$ cat src/rtl/vending_pkg.sv
// ---------------------------------------------------------------------------
// vending_pkg
// Shared definitions for the generalised vending controller.
//   - coin code constants (COIN_5, COIN_10, COIN_20, COIN_BAD)
//   - controller state enum vm_state_t
//   - coin_units(): coin code -> value in Rs5 units (0 for the invalid code)
// ---------------------------------------------------------------------------
package vending_pkg;

    localparam logic [1:0] COIN_5   = 2'b00;
    localparam logic [1:0] COIN_10  = 2'b01;
    localparam logic [1:0] COIN_20  = 2'b10;
    localparam logic [1:0] COIN_BAD = 2'b11;

    typedef enum logic [1:0] {
        S_IDLE    = 2'd0,
        S_COLLECT = 2'd1,
        S_VEND    = 2'd2,
        S_CHANGE  = 2'd3
    } vm_state_t;

    // Value of a coin in Rs5 units; the invalid code is worth nothing.
    function automatic logic [2:0] coin_units(input logic [1:0] code);
        logic [2:0] units;
        units = 3'd0;
        case (code)
            COIN_5:  units = 3'd1;
            COIN_10: units = 3'd2;
            COIN_20: units = 3'd4;
            default: units = 3'd0;
        endcase
        return units;
    endfunction

endpackage

$ cat src/rtl/vm_change_dispenser.sv
// ---------------------------------------------------------------------------
// vm_change_dispenser
// Owns the change countdown. A load captures the amount owed; afterwards one
// coin is paid per cycle, Rs10 first while at least 2 units remain, then Rs5.
// Outputs are decodes of the registered remainder, so the remainder is
// non-zero exactly while change is being paid.
// Ports:
//   clk, reset_n   clock, asynchronous active-low reset
//   load           capture load_value as the amount owed
//   load_value     amount owed, Rs5 units
//   change5        Rs5 coin paid this cycle
//   change10       Rs10 coin paid this cycle
//   done           this cycle pays the final coin
//   rem            amount still owed, Rs5 units
// ---------------------------------------------------------------------------
module vm_change_dispenser #(
    parameter int CREDIT_W = 6
) (
    input  logic                clk,
    input  logic                reset_n,
    input  logic                load,
    input  logic [CREDIT_W-1:0] load_value,
    output logic                change5,
    output logic                change10,
    output logic                done,
    output logic [CREDIT_W-1:0] rem
);

    logic [CREDIT_W-1:0] rem_q;
    logic [CREDIT_W-1:0] rem_d;
    logic                two_or_more;

    assign two_or_more = (rem_q >= CREDIT_W'(2));

    always_comb begin
        rem_d = rem_q;
        if (load) begin
            rem_d = load_value;
        end else if (rem_q != '0) begin
            rem_d = two_or_more ? (rem_q - CREDIT_W'(2)) : (rem_q - CREDIT_W'(1));
        end
    end

    always_ff @(posedge clk or negedge reset_n) begin
        if (!reset_n) begin
            rem_q <= '0;
        end else begin
            rem_q <= rem_d;
        end
    end

    assign change10 = two_or_more;
    assign change5  = (rem_q == CREDIT_W'(1));
    // Last coin when 1 or 2 units remain.
    assign done     = (rem_q != '0) && (rem_q <= CREDIT_W'(2));
    assign rem      = rem_q;

endmodule

$ cat src/rtl/vending_machine_gen.sv
// ---------------------------------------------------------------------------
// vending_machine_gen
// Parameterised vending controller: NUM_ITEMS items with a packed price table,
// Rs5/Rs10/Rs20 coins, a credit ceiling, cancel/refund and multi-coin change.
// Optional stock tracking is compiled in when macro VM_STOCK_EN is defined.
// Ports:
//   clk, reset_n  clock, asynchronous active-low reset
//   item_sel      item index, captured on the first accepted coin
//   coin_valid    single-cycle pulse, one coin present on coin_type
//   coin_type     00=Rs5 01=Rs10 10=Rs20 11=invalid
//   cancel        refund request (acted on in COLLECT only)
//   vend          one-cycle dispense pulse; vend_item is the item (else 0)
//   change5/10    one pulse per returned coin
//   coin_reject   the coin sampled on the previous edge was returned
//   busy          high while vending or paying change
//   credit        credit held, or change still owed while paying change
//   dbg_state     current controller state
//   restock       (VM_STOCK_EN) reload stock of item_sel, ignored while busy
//   sold_out      (VM_STOCK_EN) per-item stock exhausted
// Coin interface: coin_valid has no back-pressure. Every coin pulse is either
// credited or returned, the latter signalled by coin_reject one cycle later.
// All outputs are registers or decodes of registered state.
// ---------------------------------------------------------------------------
module vending_machine_gen
    import vending_pkg::*;
#(
    parameter int                              NUM_ITEMS   = 4,
    parameter int                              IW          = $clog2(NUM_ITEMS),
    parameter int                              CREDIT_W    = 6,
    parameter logic [NUM_ITEMS*CREDIT_W-1:0]   PRICE_TABLE = {6'd6, 6'd5, 6'd4, 6'd3},
    parameter int                              MAX_CREDIT  = 12
`ifdef VM_STOCK_EN
    ,
    parameter int                              STOCK_INIT  = 8
`endif
) (
    input  logic                 clk,
    input  logic                 reset_n,
    input  logic [IW-1:0]        item_sel,
    input  logic                 coin_valid,
    input  logic [1:0]           coin_type,
    input  logic                 cancel,
`ifdef VM_STOCK_EN
    input  logic                 restock,
    output logic [NUM_ITEMS-1:0] sold_out,
`endif
    output logic                 vend,
    output logic [IW-1:0]        vend_item,
    output logic                 change5,
    output logic                 change10,
    output logic                 coin_reject,
    output logic                 busy,
    output logic [CREDIT_W-1:0]  credit,
    output vm_state_t            dbg_state
);

    vm_state_t           state_q, state_d;
    logic [CREDIT_W-1:0] credit_q, credit_d;
    logic [IW-1:0]       sel_q, sel_d;
    logic                reject_q, reject_d;

    logic                chg_load;
    logic [CREDIT_W-1:0] chg_value;
    logic                chg_done;
    logic [CREDIT_W-1:0] chg_rem;

    // Sums are one bit wider than credit so they never wrap.
    logic [CREDIT_W:0]   coin_val;
    logic [CREDIT_W:0]   coin_sum;
    logic [CREDIT_W:0]   max_ext;
    logic [CREDIT_W:0]   price_sel_in;
    logic [CREDIT_W:0]   price_sel_q;
    logic                coin_bad;
    logic                item_blocked;

    function automatic logic [CREDIT_W-1:0] price_of(input logic [IW-1:0] idx);
        return PRICE_TABLE[idx*CREDIT_W +: CREDIT_W];
    endfunction

    assign coin_val     = (CREDIT_W+1)'(coin_units(coin_type));
    assign coin_sum     = {1'b0, credit_q} + coin_val;
    assign max_ext      = (CREDIT_W+1)'(MAX_CREDIT);
    assign price_sel_in = {1'b0, price_of(item_sel)};
    assign price_sel_q  = {1'b0, price_of(sel_q)};
    assign coin_bad     = (coin_type == COIN_BAD) || (coin_sum > max_ext);

`ifdef VM_STOCK_EN
    localparam int SW = $clog2(STOCK_INIT + 1);

    logic [SW-1:0] stock_q [NUM_ITEMS];

    always_ff @(posedge clk or negedge reset_n) begin
        if (!reset_n) begin
            for (int i = 0; i < NUM_ITEMS; i++) begin
                stock_q[i] <= SW'(STOCK_INIT);
            end
        end else if (state_q == S_VEND) begin
            // A sold-out item never reaches VEND, so this cannot underflow.
            stock_q[sel_q] <= stock_q[sel_q] - SW'(1);
        end else if (restock && !busy) begin
            stock_q[item_sel] <= SW'(STOCK_INIT);
        end
    end

    always_comb begin
        for (int i = 0; i < NUM_ITEMS; i++) begin
            sold_out[i] = (stock_q[i] == '0);
        end
    end

    assign item_blocked = sold_out[item_sel];
`else
    assign item_blocked = 1'b0;
`endif

    always_comb begin
        state_d   = state_q;
        credit_d  = credit_q;
        sel_d     = sel_q;
        reject_d  = 1'b0;
        chg_load  = 1'b0;
        chg_value = '0;

        case (state_q)
            S_IDLE: begin
                if (coin_valid) begin
                    if (coin_bad || item_blocked) begin
                        reject_d = 1'b1;
                    end else begin
                        sel_d    = item_sel;
                        credit_d = coin_sum[CREDIT_W-1:0];
                        state_d  = (coin_sum >= price_sel_in) ? S_VEND : S_COLLECT;
                    end
                end
            end

            S_COLLECT: begin
                if (cancel) begin
                    // Cancel wins over a coin arriving in the same cycle.
                    reject_d = coin_valid;
                    credit_d = '0;
                    if (credit_q != '0) begin
                        chg_load  = 1'b1;
                        chg_value = credit_q;
                        state_d   = S_CHANGE;
                    end else begin
                        state_d = S_IDLE;
                    end
                end else if (coin_valid) begin
                    if (coin_bad) begin
                        reject_d = 1'b1;
                    end else begin
                        credit_d = coin_sum[CREDIT_W-1:0];
                        if (coin_sum >= price_sel_q) begin
                            state_d = S_VEND;
                        end
                    end
                end
            end

            S_VEND: begin
                reject_d = coin_valid;
                credit_d = '0;
                if (credit_q != price_of(sel_q)) begin
                    chg_load  = 1'b1;
                    chg_value = credit_q - price_of(sel_q);
                    state_d   = S_CHANGE;
                end else begin
                    state_d = S_IDLE;
                end
            end

            S_CHANGE: begin
                reject_d = coin_valid;
                if (chg_done) begin
                    state_d = S_IDLE;
                end
            end

            default: begin
                state_d  = S_IDLE;
                credit_d = '0;
            end
        endcase
    end

    always_ff @(posedge clk or negedge reset_n) begin
        if (!reset_n) begin
            state_q  <= S_IDLE;
            credit_q <= '0;
            sel_q    <= '0;
            reject_q <= 1'b0;
        end else begin
            state_q  <= state_d;
            credit_q <= credit_d;
            sel_q    <= sel_d;
            reject_q <= reject_d;
        end
    end

    vm_change_dispenser #(
        .CREDIT_W (CREDIT_W)
    ) u_change (
        .clk        (clk),
        .reset_n    (reset_n),
        .load       (chg_load),
        .load_value (chg_value),
        .change5    (change5),
        .change10   (change10),
        .done       (chg_done),
        .rem        (chg_rem)
    );

    assign vend        = (state_q == S_VEND);
    assign vend_item   = vend ? sel_q : '0;
    assign busy        = (state_q == S_VEND) || (state_q == S_CHANGE);
    assign coin_reject = reject_q;
    assign credit      = (state_q == S_CHANGE) ? chg_rem : credit_q;
    assign dbg_state   = state_q;

endmodule

$ cat config.mk
export PLATFORM = ihp-sg13g2
export DESIGN_NAME = vending_machine_gen
export DESIGN_NICKNAME = d
export VERILOG_FILES = /design/src/rtl/vending_pkg.sv /design/src/rtl/vm_change_dispenser.sv /design/src/rtl/vending_machine_gen.sv
export SDC_FILE = /design/constraint.sdc
export NUM_CORES = 1
export LEC_CHECK = 0
export CORE_UTILIZATION = 40
export DETAILED_ROUTE_END_ITERATION = 6
export DONT_BUFFER_PORTS = 1
export HOLD_SLACK_MARGIN = 0.1
export PLACE_DENSITY = 0.59
export SYNTH_ARGS = -nofsm -noshare
export SYNTH_HDL_FRONTEND = slang
export SYNTH_SLANG_ARGS = --single-unit
$ cat constraint.sdc
create_clock -name clk -period 2.7 [get_ports clk]
set_input_delay 0.54 -clock clk [delete_from_list [all_inputs] [get_ports clk]]
set_output_delay 0.54 -clock clk [all_outputs]
set_load 0.01 [all_outputs]
Word level (Yosys, flattened, before mapping):

Index checks and enable logic that the tools add are counted.

* word-level logic and storage cells: 78
* bits of input ports: 8
* output and inout port bits: 15
* register bits: 17

* shift operators: 2
* equality and inequality tests: 14
* reductions and logical operators: 12
* multiplexer cells: 33
* magnitude comparators: 5
* multiply operators: 2
* bitwise logic cells: 1
* add/sub/neg operators: 4

Operators with widths (count)
* 6-bit 2-to-1 mux: 10
* 24-bit by 6-bit variable part select with 6-bit output, first input constant: 2
* 2-bit 2-to-1 mux: 11
* 6-bit one-hot mux with 3 select lines: 1
* 7-bit by 6-bit >= comparator with 1-bit output: 2
* 6-bit one-hot mux with 2 select lines: 1
* 6-bit nonzero test: 2
* 3-bit != test, second input constant: 3
* 3-bit one-hot mux with 3 select lines: 1
* 2-bit equality test, second input constant: 4
* 2-bit by 2-bit multiplier with 4-bit output, second input constant: 2
* 2-bit one-hot mux with 4 select lines: 1
* 6-bit by 3-bit adder with 7-bit output: 1
* 7-bit by 4-bit greater-than comparator with 1-bit output, second input constant: 1
* 6-bit by 1-bit equality test with 1-bit output, second input constant: 1
* 6-bit by 2-bit >= comparator with 1-bit output, second input constant: 1
* 6-bit by 2-bit less-or-equal comparator with 1-bit output, second input constant: 1
* 1-bit 2-to-1 mux: 6
* 2-bit != test, second input constant: 3
* 6-bit != test: 1
* 6-bit AND reduction: 1
* 6-bit by 1-bit subtractor with 6-bit output, second input constant: 1
* 6-bit by 2-bit subtractor with 6-bit output, second input constant: 1
* 6-bit subtractor: 1
* 11 further kinds: 14

Logic depth before layout (Yosys ltp):

Gate-level depths: netlist (run 1).

* word-level depth: 9
* depth in mapped cells: 9
* mapped depth without buffers: 7

Cells and area by module:

From an unflattened synthesis (run 1), not the netlist that was laid out.

* cell total of the unflattened synthesis: 217
* area, all modules: 2779.4 um2

By module, submodules not included
* vending_machine_gen: cells each 179, instances 1, area an instance 2178.9 um2, sequential area each 538.9 um2
* vm_change_dispenser: cells each 38, instances 1, area an instance 600.5 um2, sequential area each 293.9 um2

Worst setup path after synthesis (run 1):

OpenSTA, ideal clock, no wires.

* path kind: input -> register
* from: input port coin_type[0]
* to: register sel_q[0]
* setup slack: 1.133 ns
* library setup time: 0.122 ns
* required time: 2.578 ns
* path buffers: 1
* stages on the path: 8
* data arrival time: 1.445 ns
* cells stage by stage: o21ai_1 > a21oi_1 > nor2_2 > and2_2 > and2_1 > buf_8 > and2_2 > mux2_1

* word-level cells in the longest chain between the ends: 7
* elaborated cells between the ends (all ways): 10
* classes of those cells: 1 x add/sub; 1 x order compare; 3 x eq/ne; 1 x mux; 1 x bitwise; 3 x reduce/logical

Ends and longest elaborated chain
* start: declaration: RTL line vending_machine_gen.sv:41 `input logic [1:0] coin_type,`
* 2-bit equality test, or another cell as far along: RTL line vending_pkg.sv:26 `case (code)`
* 3-bit one-hot mux with 3 select lines: RTL line vending_pkg.sv:26
* 6-bit by 3-bit adder with 7-bit output: RTL line vending_machine_gen.sv:81 `assign coin_sum = {1'b0, credit_q} + coin_val;`
* 7-bit by 4-bit greater-than comparator with 1-bit output: RTL line vending_machine_gen.sv:85 `assign coin_bad = (coin_type == COIN_BAD) || (coin_sum > max_ext);`
* 1-bit logical OR *: RTL line vending_machine_gen.sv:85
* 1-bit NOT (no line) *
* 3-bit AND reduction (no line) *
* end signal: assignment: RTL line vending_machine_gen.sv:196 `sel_q <= sel_d;`
* end: declaration: RTL line vending_machine_gen.sv:59 `logic [IW-1:0] sel_q, sel_d;`

Mark *: on every way between the ends. The rest lies on a longest branch, timed or not.
A chain may end at the register's enable or synchronous reset.

Final worst setup path (run 1):

* from: register state_q[0] (netlist: dbg_state[0])
* to: output port vend_item[0]

* word-level cells in the longest chain between the ends: 2

Ends and longest elaborated chain
* start: declaration: RTL line vending_machine_gen.sv:57 `vm_state_t state_q, state_d;`
* start signal: assignment: RTL line vending_machine_gen.sv:194 `state_q <= state_d;`
* 2-bit equality test: RTL line vending_machine_gen.sv:214 `assign vend = (state_q == S_VEND);`
* named net vend: RTL line vending_machine_gen.sv:47 `output logic vend,`
* 2-bit 2-to-1 mux: RTL line vending_machine_gen.sv:215 `assign vend_item = vend ? sel_q : '0;`
* end: declaration: RTL line vending_machine_gen.sv:48 `output logic [IW-1:0] vend_item,`

The timed path passes the listed nets, and every way through them passes these cells.

==> results.json, run 1 <==
{
  "outcome": "finished clean",
  "startpoint_type": "flop",
  "grt_usage_pct": 6.17,
  "post_cts_resized": 0,
  "fmax_ghz": 0.567,
  "finalPower_mw": 1.33,
  "synth_compound_area_share_pct": 25.3,
  "synthXorXnorAreaFrac_pct": 2.75,
  "yosysWarnings": 1,
  "r2r_slack_ns": 1.09,
  "rsz0062_at_grt": "false",
  "cp_max_fo": 8,
  "min_from": "credit_q[5]",
  "tap-cell-count": 0,
  "wl_per_cell_um": 27.1,
  "finalCriticalPeriod_ns": 1.76,
  "vias": 1578,
  "antennaDiodeCount": 0,
  "drt_wl_total_mm": 5.86,
  "slew-limit-headroom_pct": 89.0,
  "worst_ep_required_time_ns": 2.16,
  "clkLatencyLatePin_ns": 0.19,
  "holdPathEnd": "credit_q[5]",
  "ys_types": 31,
  "drv_fanout": 0,
  "setup_slack_ns": 0.937,
  "final_area_mm2": 0.00268,
  "yosysSeqAreaShare_pct": 31.6,
  "path_buf_inv": 2,
  "crit_path_top_delay_cell": "dfrbpq_1",
  "hold_path.class": "flop to flop",
  "tightestPinTransition_ns": 0.276,
  "worst_path_most_repeated_cell": "inv_1",
  "htreeDepth": 2,
  "synthesis.area_mm2": 0.00264,
  "synth_comb_area_leader": "simple AND/OR/NAND/NOR gates",
  "crit_type": "flop to primary output",
  "r2r_start": "credit_q[0]",
  "maxCapViolCount": 0,
  "slowest_delay_ns": 0.26,
  "synthesis.nets": 218,
  "drt_iter0_markers": 176,
  "crit_chain": "inv_1 > nand2_1 > inv_1 > and2_1",
  "initial_core_util_pct": 41.2,
  "clock-sinks": 17,
  "die_width_um": 116,
  "clkTransAtPathRegs_ns": 0.04,
  "final_cell_mix": "30 x o21ai_1, 21 x nand2_1, 17 x dfrbpq_1, 16 x inv_1, 15 x nor2_1",
  "grt_pass1_vias": 1513,
  "r2r_cells": 8,
  "drc": 0,
  "dpl_cell_area_mm2": 0.00259,
  "root_buffer": "buf_4",
  "io-pin-count": 23,
  "yosys.area.top_type": "dfrbpq_1",
  "cts_max_path_buffers": 2,
  "grt_overflow_total": 0,
  "die_y_um": 116,
  "cts_tree": "done",
  "cts_inserted_buffers": 5,
  "final_nets": 223,
  "viasPerCell": 7.31,
  "hold_depth": 1,
  "die_area_mm2": 0.0135,
  "synth.area.top_cells": "dfrbpq_1 32%, o21ai_1 10%, nand2_1 5.8%",
  "power_density_mw_per_mm2": 495,
  "ant_nets": 0,
  "port_buffers": 0,
  "place_congestion": 0.460,
  "r2r_end": "sel_q[0]",
  "antenna_found_initial": 0,
  "dpl.hpwl_mm": 4.53,
  "syn_avg_cell_area_um2": 12.6,
  "syn_to_final_growth_pct": 1.37,
  "worstSetupEndpointType": "primary output",
  "whs_ns": 0.307,
  "cts_setup_buffers": 0,
  "ys_ff_latch": 17,
  "grt_pass1_wl_mm": 9.68,
  "finalHoldViolations": 0,
  "row_count": 21,
  "fin_worst_skew_ns": 0.00551,
  "first_pass_iters": 4,
  "finalSetupViolCount": 0,
  "synth-simple-area-share_pct": 31.9,
  "postCtsHoldBufs": 0,
  "path_delay_family": "simple AND/OR/NAND/NOR gates",
  "final_common_cell": "o21ai_1",
  "finalSetupTns_ns": 0,
  "pre_cts_slack_ns": 1.03,
  "max-vdd-ir-drop_v": 0.00331,
  "grt_max_degree": 18,
  "drive_gt1_share_pct": 4.17,
  "critical_path_arrival_ns": 1.22,
  "drv_slew": 0,
  "synthMuxAreaShare_pct": 1.37,
  "netlist.area_leader.share_pct": 31.6,
  "leakagePower_nw": 241,
  "coreArea_mm2": 0.00640,
  "finalCritPeriodShare_pct": 65.3,
  "synthCells": 210
}
report_power, final:
group	internal [mW]	switching, mW	total (mW)
registers	0.485	0.0805	0.566
logic	0.241	0.383	0.624
clock network	0.0714	0.0644	0.136
total	0.797	0.528	1.33
cell families after synthesis:
group,after synthesis
flip-flops,17
AO/OA/AOI/OAI,66
buffers and inverters,24
AND/OR/NAND/NOR,96
XOR/XNOR,5
multiplexers,2
synthesized netlist by cell type:
cell and count:
a21o_1 4, a21oi_1 14, a21oi_2 1, a221oi_1 5, a22oi_1 12, and2_1 9
and2_2 2, and3_1 1, and4_1 1, buf_1 6, buf_2 3, buf_8 2
dfrbpq_1 17, inv_1 13, mux2_1 2, nand2_1 21, nand2b_1 7, nand3_1 9
nand3b_1 2, nand4_1 2, nor2_1 15, nor2_2 1, nor2b_1 11, nor3_1 6
nor4_1 1, o21ai_1 30, or2_1 6, or3_1 1, or4_1 1, xnor2_1 2
xor2_1 3
routing by layer:
| layer | wire (um) | global-route usage (%) |
|---|---|---|
| Metal3 | 2480 | 8.56 |
| Metal4 | 241 | 0 |
| Metal5 | 0 | 0 |
| Metal2 | 3140 | 17.3 |
worst reg2reg max path, delay by kind of cell, from the launching register on:
family / cells / stage delay, ns
AND/OR/NAND/NOR: 4 / 0.51
AO/OA/AOI/OAI: 2 / 0.43
flip-flops: 1 / 0.24
buffers and inverters: 1 / 0.17
multiplexers: 1 / 0.15
cell type report:
type,instances,area [um2]
Fill cell,418,3720
Sequential cell,17,833
Timing Repair Buffer,9,65.3
Clock inverter,3,16.3
Clock buffer,5,72.6
Inverter,13,70.8
Multi-Input combinational cell,169,1620
flip-flops by register name, indices dropped and copies added (netlist names):
register,count
sel_q,2
credit_q,6
dbg_state,2
u_change.rem,6
coin_reject,1
worst max path at each step:
stage	start	to	slack (ns)	depth (start not counted)
after CTS	dbg_state[0]	vend_item[0]	0.95	4
after detailed placement	coin_type[0]	sel_q[0]	1.03	7
after global placement	coin_type[0]	sel_q[0]	1.08	7
final	dbg_state[0]	vend_item[0]	0.94	4
after floorplan	coin_type[0]	sel_q[0]	1.13	8
after global routing	dbg_state[0]	vend_item[0]	0.85	4
through the flow:
step | utilization, % | std cells
final | 41.8 | 216
after global routing | 41.8 | 216
after CTS | 41.8 | 216
after detailed placement | 40.4 | 208
after global placement | 40.4 | 208
after floorplan | - | 210
(Power assumes the default switching activity.)
==> run 2: changes to the inputs <==
Settings changed: ABC_AREA set to 1, PLACE_DENSITY 0.59 to 0.61.
Clock period 2.7 ns to 1.6 ns, I/O delays scaled along.
==> run 2 against run 1 <==
Sequential power increased by 69%. Clock skew is essentially flat. Critical path depth up 9. Register-to-register slack worse by 0.85 ns. Critical endpoint is now dbg_state[0]. First-iteration DRC count down 74%. Largest power group unchanged.
==> results.json, run 2 <==
{
  "nFillCells": 404,
  "postCtsHoldBufs": 0,
  "yosysSeqAreaShare_pct": 32.6,
  "final_nets": 229,
  "worst_ep_required_time_ns": 1.67,
  "p_clk_share_pct": 9.3,
  "hold_path.class": "input port to flop",
  "antenna_found_initial": 0,
  "max-vdd-ir-drop_v": 0.00845,
  "grt_max_degree": 18,
  "final_common_cell": "nand2_1",
  "initial_core_util_pct": 42.5,
  "drt_wl_total_mm": 5.03,
  "vias": 1323,
  "fin_worst_skew_ns": 0.00538,
  "outcome": "finished clean",
  "drt_iter0_markers": 46,
  "ant_nets": 0,
  "wl_per_cell_um": 22.6,
  "die_area_mm2": 0.0132,
  "finalNonFillerCells": 222,
  "syn_to_final_growth_pct": 2.55,
  "comb_power_share_pct": 51.2,
  "clkLatencyLatePin_ns": 0.19,
  "drv_slew": 0,
  "tap-cell-count": 0,
  "first_pass_iters": 4,
  "ys_types": 25,
  "startpoint_type": "flop",
  "grt_usage_pct": 5.83,
  "post_cts_resized": 0,
  "die_width_um": 115,
  "drv_fanout": 0,
  "finalHoldViolations": 0,
  "maxCapViolCount": 0,
  "finalSetupTns_ns": 0,
  "io-pin-count": 23,
  "power_density_mw_per_mm2": 920,
  "worstSetupEndpointType": "flop",
  "grt_pass1_vias": 1349,
  "synthesis.nets": 219,
  "cts_setup_buffers": 0,
  "finalCriticalPeriod_ns": 1.36,
  "finalSetupViolCount": 0,
  "ys_ff_latch": 17,
  "clkTransAtPathRegs_ns": 0.04,
  "antennaDiodeCount": 0,
  "r2r_slack_ns": 0.24,
  "p_seq_share_pct": 39.5,
  "yosysWarnings": 1,
  "netlist.area_leader.share_pct": 32.6,
  "final_util_pct": 43.6,
  "rsz0062_at_grt": "false",
  "internal-power_mw": 1.40,
  "grt_overflow_total": 0,
  "drive_gt1_share_pct": 16.7,
  "p_switching_mw": 1.01,
  "ys_top_cells_by_count": "46 x nand2_1, 22 x inv_1, 20 x nor2_1",
  "synthFlopType": "dfrbpq_1",
  "syn_avg_cell_area_um2": 12.1,
  "yosysMostFrequentCell": "nand2_1",
  "viasPerCell": 5.96,
  "cp_max_fo": 8,
  "root_buffer": "buf_4",
  "dpl.hpwl_mm": 4.03,
  "row_count": 20,
  "clock-sinks": 17,
  "coreArea_mm2": 0.00602,
  "htreeDepth": 2,
  "multi_input_area_mm2": 0.00148,
  "place_congestion": 0.485,
  "leakagePower_nw": 219,
  "critical_path_arrival_ns": 1.43,
  "yosys.area.top_type": "dfrbpq_1",
  "drc": 0,
  "swShare_pct": 41.8,
  "whs_ns": 0.213,
  "port_buffers": 0,
  "tightestPinTransition_ns": 0.272,
  "cts_max_path_buffers": 2,
  "synth.area.top_cells": "dfrbpq_1 33%, nand2_1 13%, o21ai_1 6.7%",
  "grt_pass1_wl_mm": 8.33,
  "synthCells": 211,
  "finalCritPeriodShare_pct": 84.8,
  "die_y_um": 115,
  "final_cell_mix": "46 x nand2_1, 25 x inv_1, 20 x nor2_1, 19 x o21ai_1, 17 x dfrbpq_1",
  "cts_inserted_buffers": 5,
  "dp_cells": 214,
  "synthesis.area_mm2": 0.00256,
  "slew-limit-headroom_pct": 89.2,
  "fmax_ghz": 0.737,
  "seqCellArea_um2": 833,
  "cts_tree": "done",
  "crit_type": "flop to flop"
}
-- run 2: kinds of logic after synthesis --
| family | share of synthesized area (%) |
|---|---|
| AOI/OAI and AO/OA | 16.9 |
| xor gates and xnor gates | 4.54 |
| buffers and inverters | 9.58 |
| DFF | 32.6 |
| and+or+nand+nor | 36.4 |
-- run 2: through the flow --
stage | power [mW] | area (um2) | setup slack (ns)
6_report | 2.41 | 2620 | 0.244
5_1_grt | 2.65 | 2620 | 0.0939
4_1_cts | 2.44 | 2620 | 0.241
3_5_place_dp | 2.20 | 2530 | 0.194
3_3_place_gp | 2.19 | 2530 | 0.231
2_1_floorplan | 1.97 | 2560 | 0.397
-- run 2: path summary, 6_finish.rpt --
kind / from / endpoint / cells after the start
max reg2reg: credit_q[0] / dbg_state[0] / 13
min reg2reg: u_change.rem[1] / u_change.rem[1] / 1
min: coin_valid / coin_reject / 2
min in group asynchronous: reset_n / sel_q[1] / 0
max in group asynchronous: reset_n / u_change.rem[1] / 0
max: credit_q[0] / dbg_state[0] / 13
-- run 2: final cells by class --
cell class / count / share of cell area [%]
clock buffers: 5 / 2.77
clock inverters: 3 / 0.622
inverters: 29 / 6.50
multi-input cells: 161 / 56.4
flip-flops and latches: 17 / 31.7
repair buffers: 7 / 1.94
-- run 2: power by group through the flow --
stage                     Sequential, mW  Clock [mW]  Combinational [mW]
final                              0.955       0.223                1.24
after global routing               0.974       0.249                1.42
after CTS                          0.958       0.232                1.25
after detailed placement           0.964           0                1.24
after global placement             0.962           0                1.23
after floorplan                    0.934           0                1.04
-- run 2: metal layers --
metal	up-vias	wire, um	GRT usage [%]	part of all wire (%)
Metal1	710	-	-	-
Metal2	602	2530	13.6	50
Metal3	11	2440	10.1	48
Metal4	0	55	0	1.1
Metal5	-	0	0	0
-- run 2: worst max-delay path: stages (launching register included) --
cell      delay, ns
dfrbpq_1       0.25
nor2_2         0.08
nor2b_2        0.11
nor2_1         0.06
nor2_1         0.11
nor2_2         0.06
nor2_2         0.06
nand2_2        0.05
nand3_1        0.04
buf_1          0.18
nand2_2        0.10
nand3_1        0.05
nand2_1        0.05
nand2_1        0.03
